**src/rtl/eth_img_pkg.sv**
```systemverilog
// Shared definitions for the Ethernet image link (depacketizer and packetizer).
//   IMG_FRAME_HEAD : frame-start marker word carried as word1 of a header packet
//   MAX_H / MAX_V  : default largest accepted frame resolution
//   state_e        : depacketizer FSM states
package eth_img_pkg;

    localparam logic [31:0] IMG_FRAME_HEAD = 32'hF05A_A50F;
    localparam logic [15:0] MAX_H          = 16'd960;
    localparam logic [15:0] MAX_V          = 16'd540;

    typedef enum logic [2:0] {
        StIdle,
        StSeq,
        StHead,
        StRes,
        StPixHi,
        StPixLo,
        StDrop
    } state_e;

endpackage

```
**src/rtl/eth_img_depkt.sv**
```systemverilog
// UDP-payload to RGB565 pixel-stream depacketizer.
//   cam_pclk, rst_n    : clock (rising edge) and asynchronous active-low reset
//   rx_valid/rx_data/rx_sop/rx_ready : payload words from the upstream FIFO
//   img_frame_start    : pulse when a valid frame header is accepted
//   img_data_en/img_data : pixel strobe and RGB565 pixel (held while idle)
//   img_h_res/img_v_res  : resolution of the current frame
//   img_frame_done     : pulse coincident with the last pixel of a frame
//   seq_err/hdr_err    : error pulses; drop_cnt counts abandoned frames (saturating)
module eth_img_depkt
    import eth_img_pkg::*;
#(
    parameter logic [31:0] IMG_FRAME_HEAD = eth_img_pkg::IMG_FRAME_HEAD,
    parameter logic [15:0] MAX_H          = eth_img_pkg::MAX_H,
    parameter logic [15:0] MAX_V          = eth_img_pkg::MAX_V
) (
    input  logic        cam_pclk,
    input  logic        rst_n,
    input  logic        rx_valid,
    input  logic [31:0] rx_data,
    input  logic        rx_sop,
    output logic        rx_ready,
    output logic        img_frame_start,
    output logic        img_data_en,
    output logic [15:0] img_data,
    output logic [15:0] img_h_res,
    output logic [15:0] img_v_res,
    output logic        img_frame_done,
    output logic        seq_err,
    output logic        hdr_err,
    output logic [15:0] drop_cnt
);

    state_e      state_q, state_d;
    logic        run_q;
    logic [31:0] seq_q, seq_d;
    logic [31:0] exp_seq_q, exp_seq_d;
    logic [31:0] pix_cnt_q, pix_cnt_d;
    logic [31:0] total_q, total_d;
    logic [15:0] lo_q, lo_d;
    logic        hdr_pend_q, hdr_pend_d;
    logic [15:0] data_q, data_d;
    logic        en_q, en_d;
    logic        start_q, start_d;
    logic        done_q, done_d;
    logic        serr_q, serr_d;
    logic        herr_q, herr_d;
    logic [15:0] h_q, h_d;
    logic [15:0] v_q, v_d;
    logic [15:0] drop_q, drop_d;

    logic        accept;
    logic [15:0] res_h, res_v;
    logic        res_bad;
    logic        seq_ok;
    logic        is_head;
    logic        last_pix;
    logic [15:0] drop_inc;

    assign res_h    = rx_data[31:16];
    assign res_v    = rx_data[15:0];
    assign res_bad  = (res_h == 16'd0) || (res_v == 16'd0) || (res_h > MAX_H) || (res_v > MAX_V);
    assign seq_ok   = (rx_data == exp_seq_q);
    assign is_head  = (rx_data == IMG_FRAME_HEAD);
    assign last_pix = (pix_cnt_q == total_q - 32'd1);
    assign drop_inc = (drop_q == 16'hFFFF) ? drop_q : drop_q + 16'd1;
    assign accept   = rx_valid && rx_ready;

    // run_q holds rx_ready low until the first clock edge after reset release.
    assign rx_ready = run_q && (state_q != StPixLo);

    // State register
    always_ff @(posedge cam_pclk or negedge rst_n) begin
        if (!rst_n) begin
            state_q <= StIdle;
        end else begin
            state_q <= state_d;
        end
    end

    // Next-state logic
    always_comb begin
        state_d = state_q;
        unique case (state_q)
            StIdle: if (accept && rx_sop) state_d = StHead;
            StHead: if (accept) state_d = rx_sop ? StHead : (is_head ? StRes : StIdle);
            StRes:  if (accept) state_d = rx_sop ? StHead : (res_bad ? StIdle : StPixHi);
            // StSeq behaves like StPixHi, but its first data word may be a new frame header.
            StPixHi, StSeq: begin
                if (accept) begin
                    if (rx_sop) begin
                        state_d = seq_ok ? StSeq : StDrop;
                    end else if (state_q == StSeq && is_head) begin
                        state_d = StRes;
                    end else if (last_pix) begin
                        state_d = StIdle;
                    end else begin
                        state_d = StPixLo;
                    end
                end
            end
            StPixLo: state_d = last_pix ? StIdle : StPixHi;
            StDrop:  if (accept && !rx_sop && hdr_pend_q && is_head) state_d = StRes;
            default: state_d = StIdle;
        endcase
    end

    // Output / datapath next-state logic
    always_comb begin
        seq_d      = seq_q;
        exp_seq_d  = exp_seq_q;
        pix_cnt_d  = pix_cnt_q;
        total_d    = total_q;
        lo_d       = lo_q;
        hdr_pend_d = hdr_pend_q;
        data_d     = data_q;
        h_d        = h_q;
        v_d        = v_q;
        drop_d     = drop_q;
        en_d       = 1'b0;
        start_d    = 1'b0;
        done_d     = 1'b0;
        serr_d     = 1'b0;
        herr_d     = 1'b0;
        unique case (state_q)
            StIdle, StHead: if (accept && rx_sop) seq_d = rx_data;
            StRes: begin
                if (accept) begin
                    if (rx_sop) begin
                        seq_d = rx_data;
                    end else if (res_bad) begin
                        herr_d = 1'b1;
                    end else begin
                        h_d       = res_h;
                        v_d       = res_v;
                        total_d   = {16'd0, res_h} * {16'd0, res_v};
                        exp_seq_d = seq_q + 32'd1;
                        pix_cnt_d = 32'd0;
                        start_d   = 1'b1;
                    end
                end
            end
            StPixHi, StSeq: begin
                if (accept) begin
                    if (rx_sop) begin
                        seq_d = rx_data;
                        if (seq_ok) begin
                            exp_seq_d = exp_seq_q + 32'd1;
                        end else begin
                            serr_d     = 1'b1;
                            drop_d     = drop_inc;
                            hdr_pend_d = 1'b1;  // this packet's word1 may already be a header
                        end
                    end else if (state_q == StSeq && is_head) begin
                        drop_d = drop_inc;      // open frame abandoned for a new header
                    end else begin
                        data_d    = rx_data[31:16];
                        lo_d      = rx_data[15:0];
                        en_d      = 1'b1;
                        done_d    = last_pix;
                        pix_cnt_d = pix_cnt_q + 32'd1;
                    end
                end
            end
            StPixLo: begin
                data_d    = lo_q;
                en_d      = 1'b1;
                done_d    = last_pix;
                pix_cnt_d = pix_cnt_q + 32'd1;
            end
            StDrop: begin
                if (accept) begin
                    if (rx_sop) begin
                        seq_d      = rx_data;
                        hdr_pend_d = 1'b1;
                    end else begin
                        hdr_pend_d = 1'b0;
                    end
                end
            end
            default: ;
        endcase
    end

    always_ff @(posedge cam_pclk or negedge rst_n) begin
        if (!rst_n) begin
            run_q      <= 1'b0;
            seq_q      <= '0;
            exp_seq_q  <= '0;
            pix_cnt_q  <= '0;
            total_q    <= '0;
            lo_q       <= '0;
            hdr_pend_q <= 1'b0;
            data_q     <= '0;
            en_q       <= 1'b0;
            start_q    <= 1'b0;
            done_q     <= 1'b0;
            serr_q     <= 1'b0;
            herr_q     <= 1'b0;
            h_q        <= '0;
            v_q        <= '0;
            drop_q     <= '0;
        end else begin
            run_q      <= 1'b1;
            seq_q      <= seq_d;
            exp_seq_q  <= exp_seq_d;
            pix_cnt_q  <= pix_cnt_d;
            total_q    <= total_d;
            lo_q       <= lo_d;
            hdr_pend_q <= hdr_pend_d;
            data_q     <= data_d;
            en_q       <= en_d;
            start_q    <= start_d;
            done_q     <= done_d;
            serr_q     <= serr_d;
            herr_q     <= herr_d;
            h_q        <= h_d;
            v_q        <= v_d;
            drop_q     <= drop_d;
        end
    end

    assign img_frame_start = start_q;
    assign img_data_en     = en_q;
    assign img_data        = data_q;
    assign img_h_res       = h_q;
    assign img_v_res       = v_q;
    assign img_frame_done  = done_q;
    assign seq_err         = serr_q;
    assign hdr_err         = herr_q;
    assign drop_cnt        = drop_q;

endmodule

```
**config.mk**
```make
export PLATFORM = asap7
export DESIGN_NAME = eth_img_depkt
export DESIGN_NICKNAME = d
export VERILOG_FILES = /design/src/rtl/eth_img_pkg.sv /design/src/rtl/eth_img_depkt.sv
export SDC_FILE = /design/constraint.sdc
export NUM_CORES = 1
export LEC_CHECK = 0
export ABC_AREA = 1
export BUFFER_PORTS_ARGS = -buffer_cell BUFx4_ASAP7_75t_R
export CORE_ASPECT_RATIO = 0.6
export CORE_MARGIN = 3
export CORE_UTILIZATION = 25
export CORNER = BC
export CTS_BUF_LIST = BUFx2_ASAP7_75t_R BUFx4_ASAP7_75t_R BUFx8_ASAP7_75t_R
export DETAILED_ROUTE_END_ITERATION = 8
export REMOVE_ABC_BUFFERS = 1
export SYNTH_ARGS = -nofsm -noshare
export SYNTH_HDL_FRONTEND = slang
export SYNTH_SLANG_ARGS = --single-unit
```
**constraint.sdc**
```tcl
# times in ps, capacitances in fF
create_clock -name cam_pclk -period 900 [get_ports cam_pclk]
set_input_delay 180 -clock cam_pclk [delete_from_list [all_inputs] [get_ports cam_pclk]]
set_output_delay 180 -clock cam_pclk [all_outputs]
set_load 10 [all_outputs]
```
# Word-level counts from Yosys, hierarchy flattened
# Index checks and enable logic that the tools add are counted.
# W data, S select, Z words.
word_totals:
  regBits: 218
  in_bits: 36
  output_inout_bits: 70
classes:
  n_addsub: 5
  n_mul: 1
  magnitude_cmp: 2
  n_eq_ne: 28
  muxes: 67
  n_bitwise: 3
  reduce_logical: 32
ops:
  columns: ["operator", "count"]
  rows:
  - ["$mux W32", 15]
  - ["$pmux W32 S2", 2]
  - ["$mux W16", 7]
  - ["$add A32 B1 Y32 const B", 3]
  - ["$pmux W32 S3", 1]
  - ["$eq A32 B32 Y1", 2]
  - ["$mux W3", 12]
  - ["$eq A32 B32 Y1 const B", 1]
  - ["$gt A16 B10 Y1 const B", 2]
  - ["$logic_not A16 Y1", 2]
  - ["$mul A16 B16 Y32", 1]
  - ["$pmux W16 S2", 1]
  - ["$sub A32 B1 Y32 const B", 1]
  - ["$ne A2 B2 Y1 const B", 15]
  - ["$mux W1", 23]
  - ["$reduce_and A4 Y1", 5]
  - ["$pmux W3 S6", 1]
  - ["$add A16 B1 Y16 const B", 1]
  - ["$eq A16 B16 Y1 const B", 1]
  - ["$reduce_and A7 Y1", 2]
  - ["$reduce_and A5 Y1", 2]
  - ["$reduce_bool A2 Y1", 5]
  - ["$eq A3 B3 Y1 const B", 3]
  - ["$logic_and A1 B1 Y1", 7]
  - ["other kinds (13)", 23]

# Logic depth before layout (Yosys ltp)
# Gate-level depths: netlist (run 1).
depth:
  ltp_word: 8
  depth_mapped: 29
  ltp_nobuf: 26

# Least setup slack after synthesis (run 1)
# Ideal clock, no wire load.
synth_timing:
  path_type: "in2reg"
  start: "in rx_data[1]"
  end: "reg total_q[30]"
  setup_ps: 14.6
  t_arrival_ps: 732.0
  t_required_ps: 885.4
  setup_slack_ps: 153.3
  stages: 28
  cell_sequence: "BUFx2 BUFx2 BUFx2 AND2x2 FAx1 INVx1 FAx1 INVx1 FAx1 INVx1 FAx1 INVx1 FAx1 INVx1 FAx1 NOR2x1 NOR2x1 AND2x2 INVx1 OA21x2 OA211x2 OAI21x1 NAND3x1 NAND2x1 AO21x1 AO21x1 XOR2x2 AO21x2"
synth_via:
  elab_chain_len: 6
synth_lines:
  columns: ["item", "line", "text"]
  rows:
  - ["start: declaration", "eth_img_depkt.sv:19", "input logic [31:0] rx_data,"]
  - ["branches (longest 6 deep; another with $mul A16 B16 Y32)", null, null]
  - ["end signal: assignment", "eth_img_depkt.sv:207", "total_q <= total_d;"]
  - ["end: declaration", "eth_img_depkt.sv:38", "logic [31:0] total_q, total_d;"]
# Several ways; the timed one is not identified.
# A chain may end at the register's enable or synchronous reset.

# Final worst setup path (run 1)
layout_timing:
  start: "in rx_data[2]"
  end: "reg total_q[30]"
# Same word-level chain as after synthesis.

==> flow_summary.toml, run 1 <==
[run_status]
run_status = "completed"

[route]
vias_per_inst = 6.965
number_of_iterations_in_the_first_detailed_routing_pass = 4
first_iter_violations = 524
route.detailed.wl_per_inst_um = 2.338
dr_total_vias = 21730
drt_drc_violations_left = 0
drt.antenna.violating_nets = 0
wl_um = 7293

[yosys]
ys_top_cells_by_area = "DFFASRHQNx1_ASAP7_75t_R, FAx1_ASAP7_75t_R, XOR2x2_ASAP7_75t_R"
synth.distinct_cells = 49
synth.cells.most_frequent = "INVx1_ASAP7_75t_R, AND2x2_ASAP7_75t_R, NOR2x1_ASAP7_75t_R"
syn_inst = 2607
avgSynthCellArea_um2 = 0.1215
ys_async_sr_fraction_pct = 100.0
postSynth.topFlopCell = "DFFASRHQNx1_ASAP7_75t_R"
synth_largest_area_cell = "DFFASRHQNx1_ASAP7_75t_R"
synth_most_common_cell = "INVx1_ASAP7_75t_R"
yosysSeqAreaShare_pct = 26.10
top_cell_type_s_share_of_synthesized_area_pct = 26.10
yosys_warnings = 1
syn-cell-area_um2 = 316.7
ys_seq_elements = 218

[placed_design]
dpl.hpwl_um = 5591
number_of_port_buffers = 105
dp_cells = 3072
finalWeightedCongestion = 0.5650

[die]
chipWidth_um = 51.95
die-area_um2 = 1744
initial_core_util_pct = 25.30
io_pins = 106
die_y_extent_um = 33.57
core_area_um2 = 1252
placement_rows = 101

[finish]
final_non_filler_cells = 3120
n_antenna_cell = 0
fin_nets = 3066
fillCellCount = 5611
layout-drive-gt1-share_pct = 28.67
synthToLayoutAreaGrowth_pct = 8.343

[sta]
final_max_slew_viol_count = 0
fin_crit_ps = 717.1
hold_viol_final = 0
skew_ps = 5.693
fmaxAchievable_mhz = 1395
tns_ps = 0
max_slew_margin_pct = 26.21
setup_viol_count_final = 0
rsz0062_at_grt = "no"
final.hold.worst_slack_ps = 39.45
tightestPinTransition_ps = 236.1
finalCritPeriodShare_pct = 79.67

[clocking]
cts_buffer_depth = 3
numCtsBuffers = 26
cts_max_level = 1
clk_latency_ps = 70
cts.sinks = 218
postCtsSetupBuffers = 0
cts_root_buf = "BUFx8_ASAP7_75t_R"
path_clk_slew_ps = 13
cts.repair.resized = 0
cts_tree = "done"
cts_hold_buf = 0

[global_route]
grt_pass1_wl_um = 11060
globalRoute.totalOverflow = 0
globalRoute.busiestLayer = "M2"
largest_net_degree_at_the_start_of_global_routing = 80
gr-usage-m2_pct = 14.02
grt_util_m3_pct = 7.889
grt_pass1_vias = 19250
grt_util_all_layers_pct = 4.923
gr-usage-m4_pct = 1.742

[worst_setup_path]
worstSetupEndpointType = "flop"
critical_path_class = "in2reg"
cp-startpoint = "rx_data[2]"
worstPathMaxFanout = 24
timing.rr.start = "state_q[0]$_DFFE_PN0P_"
crit_required_ps = 952
timing.critical_path.from_type = "input pin"
critical_path_arrival_ps = 769

[pwr]
vdd_drop_max_uv = 7923
p_leak_uw = 0.2171
total_power_uw = 3748
powerDensity_nw_per_um2 = 10920

[min_path]
hold_wc_startpoint = "hdr_pend_q$_DFFE_PN0P_"
min_path_type = "reg2reg"

[run]
maxCapViolCount = 0
path summary, 6_finish.rpt:
| check | end | slack, ps | cells past startpoint |
|---|---|---|---|
| hold reg to reg | hdr_pend_q$_DFFE_PN0P_ | 39 | 1 |
| setup / recovery | total_q[30]$_DFFE_PN0P_ | 183 | 26 |
| min in group asynchronous | img_v_res[8]$_DFFE_PN0P_ | 122 | 1 |
| hold / removal | hdr_pend_q$_DFFE_PN0P_ | 39 | 1 |
| setup reg to reg | exp_seq_q[28]$_DFFE_PN0P_ | 414 | 10 |
| max in group asynchronous | img_data[3]$_DFFE_PN0P_ | 623 | 2 |
report_power, final:
group | total, uW | switching, uW | internal [uW] | leakage, uW
combinational | 2890 | 1500 | 1390 | 0.186
sequential | 538 | 86.7 | 451 | 0.0254
clock | 320 | 151 | 169 | 0.00550
worst max-delay path, stage by stage:
cell	delay, ps
BUFx4_ASAP7_75t_R	23
AND2x2_ASAP7_75t_R	34
FAx1_ASAP7_75t_R	39
INVx1_ASAP7_75t_R	13
FAx1_ASAP7_75t_R	29
INVx1_ASAP7_75t_R	12
FAx1_ASAP7_75t_R	39
INVx1_ASAP7_75t_R	12
FAx1_ASAP7_75t_R	30
INVx1_ASAP7_75t_R	15
FAx1_ASAP7_75t_R	30
INVx1_ASAP7_75t_R	14
FAx1_ASAP7_75t_R	54
NOR2x1_ASAP7_75t_R	21
NOR2x1_ASAP7_75t_R	16
AND2x2_ASAP7_75t_R	19
INVx1_ASAP7_75t_R	6
OA21x2_ASAP7_75t_R	18
OA211x2_ASAP7_75t_R	22
OAI21x1_ASAP7_75t_R	16
NAND3x1_ASAP7_75t_R	15
NAND2x1_ASAP7_75t_R	12
AO21x1_ASAP7_75t_R	17
AO21x1_ASAP7_75t_R	16
XOR2x2_ASAP7_75t_R	23
AO21x2_ASAP7_75t_R	14
cells in the final DEF, fill, tap and decap left out, types with 16 or more instances in the layout:
master and n:
INVx1_ASAP7_75t_R 518, AND2x2_ASAP7_75t_R 330, AO21x1_ASAP7_75t_R 221, BUFx8_ASAP7_75t_R 31, AOI21x1_ASAP7_75t_R 35, AND3x1_ASAP7_75t_R 95, FAx1_ASAP7_75t_R 183, NAND3x1_ASAP7_75t_R 16
NOR2x1_ASAP7_75t_R 257, NAND2x1_ASAP7_75t_R 124, OAI21x1_ASAP7_75t_R 50, BUFx4_ASAP7_75t_R 104, TIEHIx1_ASAP7_75t_R 219, XOR2x2_ASAP7_75t_R 193, NOR3x1_ASAP7_75t_R 16, DFFASRHQNx1_ASAP7_75t_R 218
OR4x1_ASAP7_75t_R 19, XNOR2x2_ASAP7_75t_R 30, OA21x2_ASAP7_75t_R 42
flip-flops by register name (all words and copies together) (netlist names), 3 cells and up:
signal and cells:
seq_q 32, img_v_res 16, state_q 3, img_h_res 16, lo_q 16, pix_cnt_q 32
drop_cnt 16, total_q 32, img_data 16, exp_seq_q 32
cell families (layout without fill, tap and decap cells):
family                     count (synthesis)  in the layout  share of synthesized area [%]
other                                      1            219                        0.01381
adders and majority gates                184            184                          11.84
xor gates and xnor gates                 228            228                          11.57
buffers and inverters                    645            687                          10.12
and+or+nand+nor                          938            938                          27.88
DFF                                      218            218                          26.10
AOI/OAI and AO/OA                        393            393                          12.48
cell type report:
type | count | area [um^2] | area share, %
Inverter | 524 | 23.05 | 6.719
Timing Repair Buffer | 115 | 11.72 | 3.417
Sequential cell | 218 | 82.64 | 24.09
Clock inverter | 11 | 0.7873 | 0.2295
Tap cell | 253 | 7.377 | 2.150
Clock buffer | 37 | 5.861 | 1.708
Tie cell | 219 | 9.579 | 2.792
Multi-Input combinational cell | 1743 | 202.1 | 58.90
metrics by stage:
stage / utilization (%) / cell area (um^2) / setup slack (ps)
6_report: 27.41 / 343.1 / 182.9
3_5_place_dp: 26.88 / 336.4 / 128.9
3_3_place_gp: 26.88 / 336.4 / 127.2
4_1_cts: 27.41 / 343.1 / 201.1
5_1_grt: 27.41 / 343.1 / 165.6
2_1_floorplan: - / 317.2 / 193.1
metal layers:
metal | vias to the layer above | wire length, um | part of all wire, %
M2 | 12590 | 3387 | 46
M3 | 1231 | 2865 | 39
M4 | 118 | 903 | 12
M5 | 0 | 137 | 1.9
M6 | 0 | 0 | 0
M7 | - | 0 | 0
M1 | 7793 | - | -
No activity file was read; power rests on OpenSTA's default activity.
==> run 2: changes to the inputs <==
- clock period: 900 -> 750 ps (I/O delays scaled with it)
==> run 2 against run 1 <==
  * Final cell count up 1.6%
  * Clock skew increased by 0.13 ps
  * Worst setup slack worse by 100 ps
  * Wire length rose by 4.4%
  * Register-to-register slack got worse by 130 ps
  * Final area increased by 1.4%
  * Highest routed layer is now M6
  * Via count grew 1.7%
  * Global-route usage rose by 0.26 points
  * Hold slack got worse by 0.90 ps
  * Largest power group unchanged
  * Die area unchanged
  * Non-clock buffer count increased by 57
==> flow_summary.toml, run 2 (same netlist as run 1, synthesis figures left out) <==
[worst_setup_path]
crit_required_ps = 802
cp_slowest_cell = "FAx1_ASAP7_75t_R"
worstPathMaxFanout = 16
worst_path_largest_cell_delay_ps = 55
timing.critical_path.from_type = "input pin"
worst-path-buf-inv = 7
timing.critical_path.max_delay_family = "adder cells"
path_common_cell = "FAx1_ASAP7_75t_R"
worstSetupEndpointType = "flop"
critical_path_arrival_ps = 719
critical_path_class = "in2reg"

[route]
vias_per_inst = 6.972
route.detailed.wl_per_inst_um = 2.400
number_of_iterations_in_the_first_detailed_routing_pass = 6
drt_drc_violations_left = 0
dr_total_vias = 22110
wl_um = 7611
drt.antenna.violating_nets = 0
first_iter_violations = 564

[sta]
fin_crit_ps = 666.8
fmaxAchievable_mhz = 1500
final_max_slew_viol_count = 0
tns_ps = 0
max_slew_margin_pct = 25.79
setup_viol_count_final = 0
hold_viol_final = 0
skew_ps = 5.826
finalCritPeriodShare_pct = 88.91
rsz0062_at_grt = "no"
tightestPinTransition_ps = 237.5

[clocking]
cts_tree = "done"
clk_latency_ps = 70
numCtsBuffers = 25
cts_hold_buf = 0
cts_max_level = 1
cts.repair.resized = 0
cts.sinks = 218
path_clk_slew_ps = 12
cts_buffer_depth = 3
cts_root_buf = "BUFx8_ASAP7_75t_R"
postCtsSetupBuffers = 0

[run]
maxCapViolCount = 0

[global_route]
largest_net_degree_at_the_start_of_global_routing = 79
grt_pass1_vias = 19850
globalRoute.totalOverflow = 0
grt_util_all_layers_pct = 5.185
grt_pass1_wl_um = 11570

[finish]
layout-drive-gt1-share_pct = 29.92
fin_nets = 3122
n_antenna_cell = 0
synthToLayoutAreaGrowth_pct = 9.904
final_non_filler_cells = 3171
layout_commonest_cell = "INVx1_ASAP7_75t_R"
most_used_cells_in_the_layout_excluding_fill_and_tap_cells = "INVx1_ASAP7_75t_R, AND2x2_ASAP7_75t_R, NOR2x1_ASAP7_75t_R, AO21x1_ASAP7_75t_R, TIEHIx1_ASAP7_75t_R"

[pwr]
vdd_drop_max_uv = 9899
p_leak_uw = 0.2211
powerDensity_nw_per_um2 = 12870

[die]
placement_rows = 101
io_pins = 106
die-area_um2 = 1744
die_y_extent_um = 33.57
chipWidth_um = 51.95
initial_core_util_pct = 25.30
core_area_um2 = 1252

[run_status]
run_status = "completed"

[placed_design]
dpl.hpwl_um = 6068
finalWeightedCongestion = 0.5729
number_of_port_buffers = 105
dp_cells = 3129

[min_path]
min_path_type = "reg2reg"
-- run 2: worst paths after layout --
check	from	cells past startpoint	slack [ps]	end
worst min-delay path	hdr_pend_q$_DFFE_PN0P_	1	39	hdr_pend_q$_DFFE_PN0P_
worst max-delay path	rx_data[4]	25	83	total_q[30]$_DFFE_PN0P_
worst max register to register	state_q[0]$_DFFE_PN0P_	18	288	exp_seq_q[27]$_DFFE_PN0P_
max in group asynchronous	rst_n	2	502	lo_q[3]$_DFFE_PN0P_
min in group asynchronous	rst_n	1	94	seq_q[27]$_DFFE_PN0P_
worst min register to register	hdr_pend_q$_DFFE_PN0P_	1	39	hdr_pend_q$_DFFE_PN0P_
-- run 2: cell type report --
cell class	instances	area, um^2
flip-flops and latches	218	82.64
repair buffers	172	17.41
fillers	5602	903.7
clock buffers	35	5.409
multi-input cells	1743	202.1
clock inverters	7	0.4957
well taps	253	7.377
tie cells	219	9.579
inverters	524	23.05
-- run 2: metrics by stage --
step           worst slack, ps  util (%)  total power (uW)  hold slack [ps]  cell area [um^2]
2_1_floorplan            73.12         -              3738            37.12             317.2
3_3_place_gp             27.51     27.33              4126            38.55             342.1
4_1_cts                  96.43     27.80              4498            38.62             348.0
3_5_place_dp             24.51     27.33              4135            38.46             342.1
6_report                 83.19     27.80              4478            38.55             348.0
5_1_grt                  58.96     27.80              4679            39.63             348.0
-- run 2: report_power, final --
| group | internal (uW) | switching, uW |
|---|---|---|
| logic | 1700 | 1780 |
| registers | 542 | 100 |
| clock network | 184 | 170 |
-- run 2: layer usage --
metal	global-route usage, %	vias to the layer above	wire (um)
M7	0	-	0
M6	0	0	2
M5	0.5044	2	137
M4	2.156	128	1072
M3	8.189	1384	2929
M2	14.63	12700	3469
M1	-	7898	-
==> run 3: changes to the inputs <==
==> constraint.sdc (replaced) <==
# times in ps, capacitances in fF
create_clock -name cam_pclk -period 750 [get_ports cam_pclk]
set_input_delay 37.5 -clock cam_pclk [delete_from_list [all_inputs] [get_ports cam_pclk]]
set_output_delay 37.5 -clock cam_pclk [all_outputs]
set_load 10 [all_outputs]
==> run 3 against run 2 <==
  * Wire length decreased by 2.9%
  * Worst setup slack improved by 75 ps
  * Critical endpoint unchanged
  * Combinational power about the same
  * Non-clock buffer count decreased by 29
  * Critical path type unchanged
  * Hold slack got worse by 34 ps
  * Final cell count decreased by 0.76%
  * Sequential share of layout area increased by 0.18 points
  * Count of clock-buffer cells in the layout increased by 2
  * Flip-flop and latch count unchanged
  * Utilization decreased by 0.21 points
  * First-iteration DRC count decreased by 19%
  * Sequential power about the same
==> flow_summary.toml, run 3 (same netlist as run 1, synthesis figures left out) <==
[worst_setup_path]
timing.critical_path.max_delay_family = "adder cells"
worstSetupEndpointType = "flop"
critical_path_class = "in2reg"
worst-path-buf-inv = 7
critical_path_arrival_ps = 643
path_common_cell = "FAx1_ASAP7_75t_R"
crit_required_ps = 801
worstPathMaxFanout = 23
cp_slowest_cell = "FAx1_ASAP7_75t_R"
worst_path_largest_cell_delay_ps = 67
timing.critical_path.from_type = "input pin"

[pwr]
cellInternalPower_uw = 2432
p_sw_uw = 2074
power.switching_fraction_pct = 46.03
power_share_of_the_sequential_group_pct = 14.3
powerDensity_nw_per_um2 = 13050
p_clk_share_pct = 8.8
vdd_drop_max_uv = 9916
power.share.combinational_pct = 76.9
p_leak_uw = 0.2187

[global_route]
grt_util_all_layers_pct = 4.984
grt_pass1_vias = 19410
grt_pass1_wl_um = 11200
globalRoute.totalOverflow = 0
largest_net_degree_at_the_start_of_global_routing = 90

[route]
number_of_iterations_in_the_first_detailed_routing_pass = 4
first_iter_violations = 456
dr_total_vias = 22070
wl_um = 7394
drt.antenna.violating_nets = 0
vias_per_inst = 7.011
drt_drc_violations_left = 0
route.detailed.wl_per_inst_um = 2.350

[sta]
hold_viol_final = 0
rsz0062_at_grt = "no"
fmaxAchievable_mhz = 1689
max_slew_margin_pct = 11.90
fin_crit_ps = 592.1
skew_ps = 4.889
tightestPinTransition_ps = 281.9
tns_ps = 0
setup_viol_count_final = 0
finalCritPeriodShare_pct = 78.94
final_max_slew_viol_count = 0

[clocking]
cts_tree = "done"
path_clk_slew_ps = 13
postCtsSetupBuffers = 0
clk_latency_ps = 68
cts_buffer_depth = 3
cts.repair.resized = 0
numCtsBuffers = 26
cts_max_level = 1
cts_root_buf = "BUFx8_ASAP7_75t_R"
cts.sinks = 218

[finish]
post-route-util_pct = 27.59
layout_commonest_cell = "INVx1_ASAP7_75t_R"
layout-drive-gt1-share_pct = 29.34
synthToLayoutAreaGrowth_pct = 9.071
fin_nets = 3094
n_antenna_cell = 0
design_area_um2 = 345.4
most_used_cells_in_the_layout_excluding_fill_and_tap_cells = "INVx1_ASAP7_75t_R, AND2x2_ASAP7_75t_R, NOR2x1_ASAP7_75t_R, AO21x1_ASAP7_75t_R, TIEHIx1_ASAP7_75t_R"

[die]
placement_rows = 101
core_area_um2 = 1252
io_pins = 106
chipWidth_um = 51.95
die_y_extent_um = 33.57
initial_core_util_pct = 25.30
die-area_um2 = 1744

[run]
maxCapViolCount = 0

[placed_design]
finalWeightedCongestion = 0.5704
dpl.hpwl_um = 5650
placed_cell_area_um2 = 336.5
number_of_port_buffers = 105

[run_status]
run_status = "completed"

[min_path]
min_path_type = "in2reg"
## run 3: cell types whose count changed in the layout (fill, tap and decap cells not counted), sizes merged
cell and change:
INV +3, BUF -27
## run 3: worst paths after layout
| check | from | to | slack, ps | cells past startpoint |
|---|---|---|---|---|
| setup / recovery | rx_data[21] | total_q[30]$_DFFE_PN0P_ | 158 | 25 |
| hold / removal | rx_data[4] | img_v_res[4]$_DFFE_PN0P_ | 4 | 2 |
| setup reg to reg | state_q[0]$_DFFE_PN0P_ | pix_cnt_q[25]$_DFFE_PN0P_ | 255 | 13 |
| hold reg to reg | hdr_pend_q$_DFFE_PN0P_ | hdr_pend_q$_DFFE_PN0P_ | 39 | 1 |
| max in group asynchronous | rst_n | img_data[3]$_DFFE_PN0P_ | 578 | 6 |
| min in group asynchronous | rst_n | img_v_res[8]$_DFFE_PN0P_ | 16 | 5 |
## run 3: cell type report
type                       instances  area, um^2
timing repair buffer             143       13.78
fill                            5625       906.3
sequential                       218       82.64
clock buffer                      37       6.167
clock inverter                    10      0.7290
tie                              219       9.579
multi-input combinational       1743       202.1
tap                              253       7.377
inverter                         524       23.05
## run 3: per-stage QoR
stage / hold slack (ps) / setup slack (ps) / total power, uW / cells
5_1_grt: 0.3772 / 139.4 / 4698 / 3147
2_1_floorplan: 20.60 / 116.6 / 3738 / 2704
3_5_place_dp: 38.92 / 113.6 / 4104 / 3073
6_report: 4.190 / 157.9 / 4506 / 3147
3_3_place_gp: 38.96 / 121.6 / 4097 / 3073
4_1_cts: 1.087 / 172.6 / 4510 / 3146
## run 3: per-layer routing
metal / vias to the layer above / global-route usage [%] / wire length (um)
M1: 7850 / - / -
M2: 12780 / 14.31 / 3442
M6: 0 / 0 / 2
M4: 122 / 1.637 / 908
M5: 2 / 0.3908 / 108
M3: 1308 / 8.068 / 2931
M7: - / 0 / 0
## run 3: what timing repair did
| action | CTS | global route |
|---|---|---|
| setup endpoints to repair | 0 | 0 |
| hold buffers | 26 | 1 |
| endpoints found under the hold margin | 63 | 1 |
## run 3: power by group through the flow
stage | registers [uW] | clock network (uW) | logic, uW
3_3_place_gp | 654 | 0 | 3440
6_report | 645 | 395 | 3470
5_1_grt | 652 | 421 | 3620
2_1_floorplan | 638 | 0 | 3100
4_1_cts | 645 | 403 | 3460
3_5_place_dp | 653 | 0 | 3450
